==> config.mk <==
export PLATFORM = asap7
export DESIGN_NAME = diagv2_ecall_unit
export DESIGN_NICKNAME = d
export VERILOG_FILES = /design/src/rtl/diagv2_ecall_unit.sv
export SDC_FILE = /design/constraint.sdc
export NUM_CORES = 1
export LEC_CHECK = 0
export BUFFER_PORTS_ARGS = -buffer_cell BUFx2_ASAP7_75t_R
export CAP_MARGIN = 25
export CORE_MARGIN = 1.2
export CORE_UTILIZATION = 55
export CORNER = WC
export CTS_CLUSTER_SIZE = 8
export DETAILED_ROUTE_END_ITERATION = 6
export PLACE_DENSITY = 0.82
export SLEW_MARGIN = 10
export SYNTH_ARGS = -nofsm -noshare
export SYNTH_HDL_FRONTEND = slang
export SYNTH_SLANG_ARGS = --single-unit
==> constraint.sdc <==
# times in ps, capacitances in fF
create_clock -name clk_i -period 2500 [get_ports clk_i]
set_clock_uncertainty 5 [all_clocks]
set_input_delay 500 -clock clk_i [delete_from_list [all_inputs] [get_ports clk_i]]
set_output_delay 500 -clock clk_i [all_outputs]
set_load 3 [all_outputs]
==> src/rtl/diagv2_ecall_unit.sv <==
// Environment-call service unit: serves EXIT / PUTC / PUTD ecalls from the core.
// Optional stalled-sink abandon logic is enabled by defining DIAGV2_ECALL_TIMEOUT_EN.
module diagv2_ecall_unit #(
    parameter int unsigned DATA_W   = 64,
    parameter int unsigned SYS_EXIT = 93,
    parameter int unsigned SYS_PUTC = 11,
    parameter int unsigned SYS_PUTD = 1,
    parameter int unsigned TIMEOUT  = 1024
) (
    input  logic              clk_i,
    input  logic              reset_i,
    input  logic              ecall_i,
    input  logic [DATA_W-1:0] sys_id_i,
    input  logic [DATA_W-1:0] sys_arg_i,
    output logic              stall_o,
    output logic [7:0]        tx_data_o,
    output logic              tx_valid_o,
    input  logic              tx_ready_i,
    output logic              halted_o,
    output logic [DATA_W-1:0] exit_code_o,
    output logic              bad_ecall_o,
    output logic [15:0]       ecall_count_o,
    output logic              tx_timeout_o
);

    localparam int unsigned NBYTES = DATA_W / 8;
    localparam int unsigned CNT_W  = $clog2(NBYTES + 1);

    typedef enum logic [1:0] {
        IDLE = 2'd0,
        SEND = 2'd1,
        ACK  = 2'd2,
        HALT = 2'd3
    } state_e;

    state_e              state_q;
    logic [DATA_W-1:0]   shift_q;
    logic [CNT_W-1:0]    cnt_q;
    logic                tx_valid_q;
    logic                halted_q;
    logic [DATA_W-1:0]   exit_code_q;
    logic                bad_q;
    logic [15:0]         ecall_count_q;
    logic [15:0]         ecall_count_d;

    logic is_exit, is_putc, is_putd, known_id, hshake;

    assign is_exit  = (sys_id_i == DATA_W'(SYS_EXIT));
    assign is_putc  = (sys_id_i == DATA_W'(SYS_PUTC));
    assign is_putd  = (sys_id_i == DATA_W'(SYS_PUTD));
    assign known_id = is_exit | is_putc | is_putd;
    assign hshake   = tx_valid_q & tx_ready_i;

    // Saturating service counter.
    assign ecall_count_d = (ecall_count_q == 16'hFFFF) ? ecall_count_q : ecall_count_q + 16'd1;

    // Stall must be combinational so the core freezes in the ecall cycle itself.
    assign stall_o = (state_q == SEND) | (state_q == HALT) |
                     ((state_q == IDLE) & ecall_i & known_id);

`ifdef DIAGV2_ECALL_TIMEOUT_EN
    localparam int unsigned TMO_W = $clog2(TIMEOUT + 1);
    logic [TMO_W-1:0] tmo_q;
    logic             tmo_pulse_q;
    assign tx_timeout_o = tmo_pulse_q;
`else
    assign tx_timeout_o = 1'b0;
`endif

    always_ff @(posedge clk_i or posedge reset_i) begin
        if (reset_i) begin
            state_q       <= IDLE;
            shift_q       <= '0;
            cnt_q         <= '0;
            tx_valid_q    <= 1'b0;
            halted_q      <= 1'b0;
            exit_code_q   <= '0;
            bad_q         <= 1'b0;
            ecall_count_q <= '0;
`ifdef DIAGV2_ECALL_TIMEOUT_EN
            tmo_q         <= '0;
            tmo_pulse_q   <= 1'b0;
`endif
        end else begin
            bad_q <= 1'b0;
`ifdef DIAGV2_ECALL_TIMEOUT_EN
            tmo_pulse_q <= 1'b0;
`endif
            case (state_q)
                IDLE: begin
                    if (ecall_i) begin
                        if (is_exit) begin
                            exit_code_q   <= sys_arg_i;
                            halted_q      <= 1'b1;
                            ecall_count_q <= ecall_count_d;
                            state_q       <= HALT;
                        end else if (is_putc) begin
                            shift_q       <= DATA_W'(sys_arg_i[7:0]);
                            cnt_q         <= CNT_W'(1);
                            tx_valid_q    <= 1'b1;
                            ecall_count_q <= ecall_count_d;
                            state_q       <= SEND;
`ifdef DIAGV2_ECALL_TIMEOUT_EN
                            tmo_q         <= '0;
`endif
                        end else if (is_putd) begin
                            shift_q       <= sys_arg_i;
                            cnt_q         <= CNT_W'(NBYTES);
                            tx_valid_q    <= 1'b1;
                            ecall_count_q <= ecall_count_d;
                            state_q       <= SEND;
`ifdef DIAGV2_ECALL_TIMEOUT_EN
                            tmo_q         <= '0;
`endif
                        end else begin
                            bad_q <= 1'b1;
                        end
                    end
                end
                SEND: begin
                    if (hshake) begin
                        shift_q <= shift_q >> 8;
                        cnt_q   <= cnt_q - CNT_W'(1);
`ifdef DIAGV2_ECALL_TIMEOUT_EN
                        tmo_q   <= '0;
`endif
                        if (cnt_q == CNT_W'(1)) begin
                            tx_valid_q <= 1'b0;
                            state_q    <= ACK;
                        end
                    end
`ifdef DIAGV2_ECALL_TIMEOUT_EN
                    // Sink stuck: drop whatever is left and release the core.
                    else if (tmo_q == TMO_W'(TIMEOUT - 1)) begin
                        shift_q     <= '0;
                        cnt_q       <= '0;
                        tmo_q       <= '0;
                        tx_valid_q  <= 1'b0;
                        tmo_pulse_q <= 1'b1;
                        state_q     <= ACK;
                    end else begin
                        tmo_q <= tmo_q + TMO_W'(1);
                    end
`endif
                end
                // Core retires the ECALL during ACK, so ecall is not sampled here.
                ACK:     state_q <= IDLE;
                HALT:    state_q <= HALT;
                default: state_q <= IDLE;
            endcase
        end
    end

    assign tx_data_o     = shift_q[7:0];
    assign tx_valid_o    = tx_valid_q;
    assign halted_o      = halted_q;
    assign exit_code_o   = exit_code_q;
    assign bad_ecall_o   = bad_q;
    assign ecall_count_o = ecall_count_q;

endmodule

==> summary.md, run 1 <==
| Metric | Value |
|---|---|
| Status | complete, no violations |
| Register bit total from synthesis | 153 |
| Endpoints failing hold | 0 |
| Clock transition at path regs | 25 ps |
| Synthesized area | 117 sq um |
| RSZ-0062 raised after global routing | false |
| Yosys warning count | 1 |
| Chip Height | 17.0 um |
| Worst Path Required | 1995 ps |
| Register area share after synthesis | 0.494 |
| Largest net degree at the start of global routing | 83 |
| Post-DR wirelength/cell | 2.04 um |
| Worst-path fanout max | 17 |
| Leakage power | 1580 nW |
| Area grow syn2layout | 22.4% |
| HPWL after DPL | 1890 um |
| Max-slew headroom | 0.175 |
| Vias | 8,938 |
| Clock buffer depth | 2 |
| Post-synth ARST share | 1.00 |
| Antenna Nets Post-Route | 0 |
| Count leader, synth | INVx1 |
| # fillers | 1,103 |
| # setup viols final | 0 |
| Final worst slack | 1089 ps |
| Chip Width | 17.0 um |
| CTS Buf Count | 17 |
| Die area | 289 sq um |
| Initial DRC count | 266 |
| Hold-fix buffers at CTS | 0 |
| Diodes inserted | 0 |
| Period utilization | 0.564 |
| Htree depth | 4 |
| Finished Cell Area | 144 sq um |
| Type of the most critical hold path | reg -> reg |
| Count of final max-slew check failures | 0 |
| Initial Util | 0.565 |
| Worst skew pair latency | 125 ps |
| Share of post-route cells with drive strength above 1 | 0.349 |
| DRT Pass-1 Iters | 5 |
| Resized Gates After CTS | 0 |
| Synth cell count leaders | INVx1 (163), DFFASRHQNx1 (153), OA21x2 (114) |
| # port buffers | 223 |
| GR Overflow Total | 0 |
| Critical path arrival | 906 ps |
| Critical path launch point type | input port |
| Peak Freq | 709 MHz |
| Ranking of synthesized cells by area | DFFASRHQNx1 (49%), OA21x2 (9.9%), INVx1 (6.1%) |
| Final hold slack | 75.9 ps |
| Post-synthesis cell count | 833 |
| Row count | 53 |
| Root Driver | BUFx4 |
| CTS tree | done |
| Critical path capture point type | output pin |
| Vias in the first global route | 8,388 |
| Clk sink count | 153 |
| Fin Setup TNS | 0 ps |
| Final min period | 1411 ps |
| Yosys cell types | 37 |
| Max IR drop VDD | 0.000392 V |
| Synth Flop Type | DFFASRHQNx1 |
| Cell Area, Placed | 138 sq um |
| # IOs | 225 |
| Share of the synthesized area in the top cell type | 0.494 |
| Overall routed net length | 2620 um |
| Maxcap violations | 0 |
| Average via count per standard cell | 6.94 |
| Mean area per synthesized cell | 0.141 sq um |
| # DRC | 0 |
| # nets final | 1,303 |
| Core box area | 208 sq um |
| Kind of critical path | in -> out |
| R2R Setup Slk | 1705 ps |
| Total GRT Usage | 0.109 |
| Post-CTS setup buffers | 0 |
| Pre-CTS WS | 1092 ps |
| Leading area contributor after synthesis | DFFASRHQNx1 |
| First-pass GRT wire length | 4110 um |
| Worst-margin pin slew | 264 ps |
| P per Cell Area | 690 nW/um^2 |
| Routability Congestion | 0.581 |
layout by cell type (no fill, tap or decap), types with 4 or more instances in the layout:
cell,instances
BUFx10,17
OR3x1,10
AND4x1,7
AO21x1,67
INVx1,161
NAND2x1,70
INVx3,4
TIEHIx1,153
OR5x1,11
XNOR2x2,13
AOI21x1,13
OA21x2,114
BUFx2,231
AND4x2,6
AND3x1,21
NOR2x1,14
AND5x1,5
AO32x1,49
DFFASRHQNx1,153
OR4x1,24
flip-flops by register name (all words and copies together), names as in the netlist:
register,flops
bad_ecall_o,1
shift_q,64
tx_valid_o,1
exit_code_o,64
state_q,2
halted_o,1
cnt_q,4
ecall_count_o,16
critical path, cell delays in order:
cell      delay (ps)
BUFx2             26
OR4x1             58
OR5x1             86
OR3x1             57
AOI211x1          23
BUFx2             71
AO31x2            46
BUFx2             38
final timing paths:
check,to,cells past startpoint,from
max,stall_o,8,sys_id_i[37]
min,halted_o,1,halted_o
max reg2reg,cnt_q[2],9,state_q[1]
min reg2reg,halted_o,1,halted_o
max in group asynchronous,shift_q[9],3,reset_i
min in group asynchronous,exit_code_o[30],2,reset_i
metal layers:
metal | vias to the layer above | wire [um] | GRT usage
M1 | 3323 | - | -
M7 | - | 0 | 0
M3 | 724 | 1290 | 0.219
M4 | 113 | 382 | 0.0533
M2 | 4778 | 861 | 0.239
M6 | 0 | 0 | 0
M5 | 0 | 92 | 0.0260
report_power, final:
part	internal, W	total, W	leakage, nW	switching [W]
Combinational	0.00000325	0.00000932	1100	0.00000497
Clock	0.0000246	0.0000479	89.4	0.0000233
Sequential	0.0000415	0.0000419	394	0.00000000475
kinds of logic (layout without fill, tap and decap cells):
family                    count (synthesis)  after routing  synth area share
xor gates and xnor gates                 14             14            0.0191
buffers and inverters                   231            428             0.114
and+or+nand+nor                         178            178             0.145
AOI/OAI and AO/OA                       255            255             0.227
DFF                                     153            153             0.494
other                                     2            154          0.000745
cell type report:
class	instances	area (sq um)	area share
Clock buffer	18	3.44	0.0239
Clock inverter	12	1.78	0.0124
Timing Repair Buffer	235	17.6	0.122
Tap cell	106	3.09	0.0215
Sequential cell	153	58.0	0.403
Inverter	163	7.19	0.0500
Multi-Input combinational cell	447	46.0	0.320
Tie cell	154	6.74	0.0468
per-stage QoR:
stage	util	instances	total power, W
after floorplan	-	985	0.0000486
after global placement	0.665	1256	0.0000521
after detailed placement	0.665	1256	0.0000521
after CTS	0.690	1286	0.0000992
after global routing	0.692	1288	0.000102
final	0.692	1288	0.0000992
Note: power is estimated with default switching activity, not from simulation.
==> inputs of run 2 (changes only) <==
- clock period: 2500 -> 1395 ps (I/O delays scaled with it)
==> run 2 against run 1 <==
  * Critical path type unchanged
  * Via count is 0.39% higher
  * Die area unchanged
  * The run now ends with max-slew violations unresolved
  * Sequential power increased by 79%
==> summary.md, run 2 (synthesis results as in run 1) <==
| Metric | Value |
|---|---|
| Status | complete, but fails checks |
| Failing checks | max-slew violations |
| Register share of total power | 0.414 |
| Final min period | 968 ps |
| Clk sink count | 153 |
| Logic pwr share | 0.088 |
| Type of the most critical hold path | reg -> reg |
| Resized Gates After CTS | 0 |
| Maxcap violations | 0 |
| CP Buf/Inv Count | 3 |
| HPWL after DPL | 1890 um |
| Average via count per standard cell | 6.96 |
| Htree depth | 4 |
| Chip Width | 17.0 um |
| Peak Freq | 1030 MHz |
| Chip Height | 17.0 um |
| # port buffers | 223 |
| Crit path largest cell delay | 85 ps |
| Critical path capture point type | output pin |
| Finished Cell Area | 144 sq um |
| Endpoints failing hold | 0 |
| Critical path arrival | 684 ps |
| P per Cell Area | 1260 nW/um^2 |
| Worst skew pair latency | 126 ps |
| Routability Congestion | 0.573 |
| Cell Area, Placed | 138 sq um |
| # setup viols final | 0 |
| Sw frac | 0.280 |
| Most common cell after layout, fill and taps aside | BUFx2 |
| Worst-path cell chain | BUFx2 -> OR4x1 -> OR5x1 -> OR3x1 -> AOI211x1 -> BUFx2 -> AO31x2 -> BUFx2 |
| Max IR drop VDD | 0.000679 V |
| Fin Setup TNS | 0 ps |
| CP max-delay cell | OR5x1 |
| Commonest non-fill, non-tap cells in the layout | BUFx2 (230), INVx1 (161), DFFASRHQNx1 (153), TIEHIx1 (153), OA21x2 (114) |
| R2R depth | 7 |
| Diodes inserted | 0 |
| Sequential standard cell area | 58.0 sq um |
| Worst-path fanout max | 17 |
| GR Overflow Total | 0 |
| Vias | 8,973 |
| # DRC | 0 |
| Period utilization | 0.694 |
| Net Sw Power | 0.0000506 W |
| Worst Path Required | 1111 ps |
| Row count | 53 |
| Clock buffer depth | 2 |
| Kind of critical path | in -> out |
| Multi-input gate area | 46.0 sq um |
| Worst-margin pin slew | 323 ps |
| Internal cell power | 0.000129 W |
| # fillers | 1,134 |
| Post-CTS setup buffers | 0 |
| Largest net degree at the start of global routing | 95 |
| WP depth | 8 |
| Clock transition at path regs | 23 ps |
| Count of final max-slew check failures | 23 |
| # nets final | 1,302 |
| First-pass GRT wire length | 4130 um |
| Initial Util | 0.565 |
| Vias in the first global route | 8,407 |
| Overall routed net length | 2630 um |
| Post-DR wirelength/cell | 2.04 um |
| Hold-fix buffers at CTS | 0 |
| Max-slew headroom | -0.0106 |
| Share of post-route cells with drive strength above 1 | 0.350 |
| DRT Pass-1 Iters | 6 |
| Core box area | 208 sq um |
| Critical path launch point type | input port |
| Antenna Nets Post-Route | 0 |
| CTS tree | done |
| Min-Delay Path Depth | 1 |
| Top delay family on crit path | simple AND/OR/NAND/NOR gates |
| Initial DRC count | 363 |
| Total GRT Usage | 0.109 |
| Root Driver | BUFx4 |
| # IOs | 225 |
| Die area | 289 sq um |
| RSZ-0062 raised after global routing | false |
| Clock share of power | 0.498 |
| CTS Buf Count | 17 |
| Leakage power | 1590 nW |
| Most used cell, CP | BUFx2 |
| Area grow syn2layout | 22.5% |
-- run 2: final timing paths --
path	startpoint	endpoint	slack [ps]
min in group asynchronous	reset_i	exit_code_o[24]	195
hold / removal	halted_o	halted_o	77
hold reg to reg	halted_o	halted_o	77
max in group asynchronous	reset_i	exit_code_o[59]	955
setup reg to reg	state_q[0]	shift_q[52]	677
setup / recovery	sys_id_i[37]	stall_o	427
-- run 2: cell type report --
type	count	share of cell area
Clock inverter	11	0.0103
Timing Repair Buffer	234	0.122
Sequential cell	153	0.403
Multi-Input combinational cell	447	0.320
Tie cell	154	0.0468
Clock buffer	21	0.0270
Tap cell	106	0.0215
Inverter	163	0.0499
-- run 2: power by group through the flow --
stage | clock [W] | sequential, W | combinational (W)
after floorplan | 0 | 0.0000774 | 0.00000866
after global routing | 0.0000941 | 0.0000748 | 0.0000168
after CTS | 0.0000908 | 0.0000748 | 0.0000158
after global placement | 0 | 0.0000766 | 0.0000156
final | 0.0000902 | 0.0000748 | 0.0000159
after detailed placement | 0 | 0.0000766 | 0.0000157
-- run 2: worst reg2reg max path: cells and delay by family (launching register included) --
kind,cells,stage delay (ps)
flops,1,126
simple gates,3,236
compound gates,2,170
buf+inv,2,149
-- run 2: through the flow --
stage,setup WS (ps),std cells,power [W],hold WS [ps],utilization
6_report,427,1289,0.000181,76.9,0.692
3_5_place_dp,426,1255,0.0000924,77.9,0.664
5_1_grt,415,1289,0.000186,83.1,0.692
4_1_cts,429,1287,0.000181,78.2,0.690
3_3_place_gp,433,1255,0.0000923,76.7,0.664
2_1_floorplan,379,985,0.0000861,73.2,-
-- run 2: per-layer routing --
| metal | routed length [um] | global-route usage |
|---|---|---|
| M4 | 377 | 0.0496 |
| M2 | 871 | 0.242 |
| M3 | 1270 | 0.215 |
| M5 | 111 | 0.0328 |
| M7 | 0 | 0 |
| M6 | 0 | 0 |
==> inputs of run 3 (changes only) <==
- CORE_UTILIZATION: 55 -> 50
- PLACE_DENSITY: 0.82 -> 0.79
- clock period: 1395 -> 800 ps (I/O delays scaled with it)
==> run 3 against run 2 <==
  * The run now ends clean
  * Wire length increased by 1.6%
  * Non-clock buffer count is 2 higher
  * Final cell count up 0.54%
  * Sequential power rose by 74%
  * Register-to-register slack lost 500 ps
  * Setup slack worse by 300 ps
  * Clock power increased by 72%
  * Global-route usage shrank 0.70 points
  * Critical path depth shrank 1
  * Worst hold slack worse by 11 ps
==> summary.md, run 3 (synthesis results as in run 1) <==
| Metric | Value |
|---|---|
| Antenna Nets Post-Route | 0 |
| Multi-input gate area | 46.0 sq um |
| Maxcap violations | 0 |
| Core box area | 231 sq um |
| Worst skew pair latency | 124 ps |
| Type of the most critical hold path | in -> reg |
| Worst-margin pin slew | 239 ps |
| Vias | 8,944 |
| Hold-fix buffers at CTS | 0 |
| Worst-path fanout max | 2 |
| DRT Pass-1 Iters | 4 |
| Endpoints failing hold | 0 |
| Worst Path Required | 635 ps |
| Sequential standard cell area | 58.0 sq um |
| RSZ-0062 raised after global routing | false |
| Total GRT Usage | 0.102 |
| # fillers | 1,247 |
| Commonest non-fill, non-tap cells in the layout | BUFx2 (229), INVx1 (161), DFFASRHQNx1 (153), TIEHIx1 (153), OA21x2 (114) |
| M2 WL | 941 um |
| Overall routed net length | 2670 um |
| Peak Freq | 1480 MHz |
| CTS Buf Count | 17 |
| Kind of critical path | in -> out |
| Largest net degree at the start of global routing | 84 |
| Chip Width | 17.7 um |
| M3 routed WL | 1270 um |
| M4 wire len | 341 um |
| Clock buffer depth | 2 |
| Count of final max-slew check failures | 0 |
| Max IR drop VDD | 0.00107 V |
| Row count | 56 |
| Critical path capture point type | output pin |
| Area grow syn2layout | 22.4% |
| Resized Gates After CTS | 0 |
| Critical path launch point type | input port |
| Clock transition at path regs | 25 ps |
| Fin Setup TNS | 0 ps |
| Chip Height | 17.7 um |
| # setup viols final | 0 |
| Htree depth | 4 |
| Status | complete, no violations |
| Critical path arrival | 509 ps |
| Root Driver | BUFx4 |
| CTS tree | done |
| Clk sink count | 153 |
| Max-slew headroom | 0.252 |
| Diodes inserted | 0 |
| Initial DRC count | 232 |
| Post-CTS setup buffers | 0 |
| GR Overflow Total | 0 |
| Placed insts | 1,265 |
| Vias in the first global route | 8,432 |
| # port buffers | 223 |
| Final min period | 674 ps |
| # nets final | 1,304 |
| HPWL after DPL | 1960 um |
| Post-DR wirelength/cell | 2.06 um |
| Max layer used | M5 |
| Initial Util | 0.508 |
| # IOs | 225 |
| P per Cell Area | 2180 nW/um^2 |
| Leakage power | 1590 nW |
| Die area | 314 sq um |
| First-pass GRT wire length | 4260 um |
| Average via count per standard cell | 6.90 |
| # DRC | 0 |
| Non-filler cells in the finished layout | 1,296 |
| Share of post-route cells with drive strength above 1 | 0.351 |
| Most common cell after layout, fill and taps aside | BUFx2 |
| Period utilization | 0.843 |
| Routability Congestion | 0.582 |
## run 3: changes by cell type in the layout (fill, tap and decap cells not counted), sizes merged
| cell | change |
|---|---|
| CKINVDC | -2 |
| BUF | +3 |
## run 3: worst paths after layout
path                               startpoint         endpoint  slack, ps  depth (start not counted)
worst max-delay path             sys_id_i[48]          stall_o        126                          7
worst min-delay path            sys_arg_i[48]  exit_code_o[48]         66                          2
worst max register to register     state_q[0]       shift_q[1]        179                          7
worst min register to register       halted_o         halted_o         78                          1
max in group asynchronous             reset_i  exit_code_o[60]        508                          3
min in group asynchronous             reset_i   exit_code_o[1]         72                          2
## run 3: worst max-delay path: stages
cell,delay (ps)
BUFx2,27
OR4x1,59
OR5x1,85
OR3x1,61
AOI211x1,36
AO31x2,41
BUFx2,39
## run 3: stage by stage
| stage | setup WS [ps] | utilization | total power (W) | hold WS, ps | instance area (sq um) |
|---|---|---|---|---|---|
| global route | 117 | 0.622 | 0.000321 | 58.4 | 144 |
| finish | 126 | 0.622 | 0.000313 | 65.6 | 144 |
| CTS | 126 | 0.622 | 0.000314 | 63.2 | 144 |
| floorplan | 129 | - | 0.000148 | 73.2 | 124 |
| detailed placement | 92.7 | 0.601 | 0.000160 | 79.3 | 139 |
| global placement | 98.8 | 0.601 | 0.000160 | 76.7 | 139 |
## run 3: where the power goes
part	internal, W	total, W	leakage [nW]	switching, W
Sequential	0.000130	0.000130	394	0.0000000148
Combinational	0.0000103	0.0000272	1110	0.0000158
Clock	0.0000859	0.000155	95.4	0.0000694
## run 3: final cells by class
| type | count | share of cell area |
|---|---|---|
| Clock buffer | 22 | 0.0283 |
| Clock inverter | 9 | 0.00558 |
| Inverter | 163 | 0.0502 |
| Multi-Input combinational cell | 447 | 0.320 |
| Sequential cell | 153 | 0.403 |
| Tap cell | 112 | 0.0227 |
| Tie cell | 154 | 0.0469 |
| Timing Repair Buffer | 236 | 0.123 |
## run 3: metal layers
metal  track usage  up-vias
M7               0        -
M6               0        0
M5          0.0356        0
M4          0.0400      134
M3           0.196      702
M2           0.233     4782
M1               -     3326
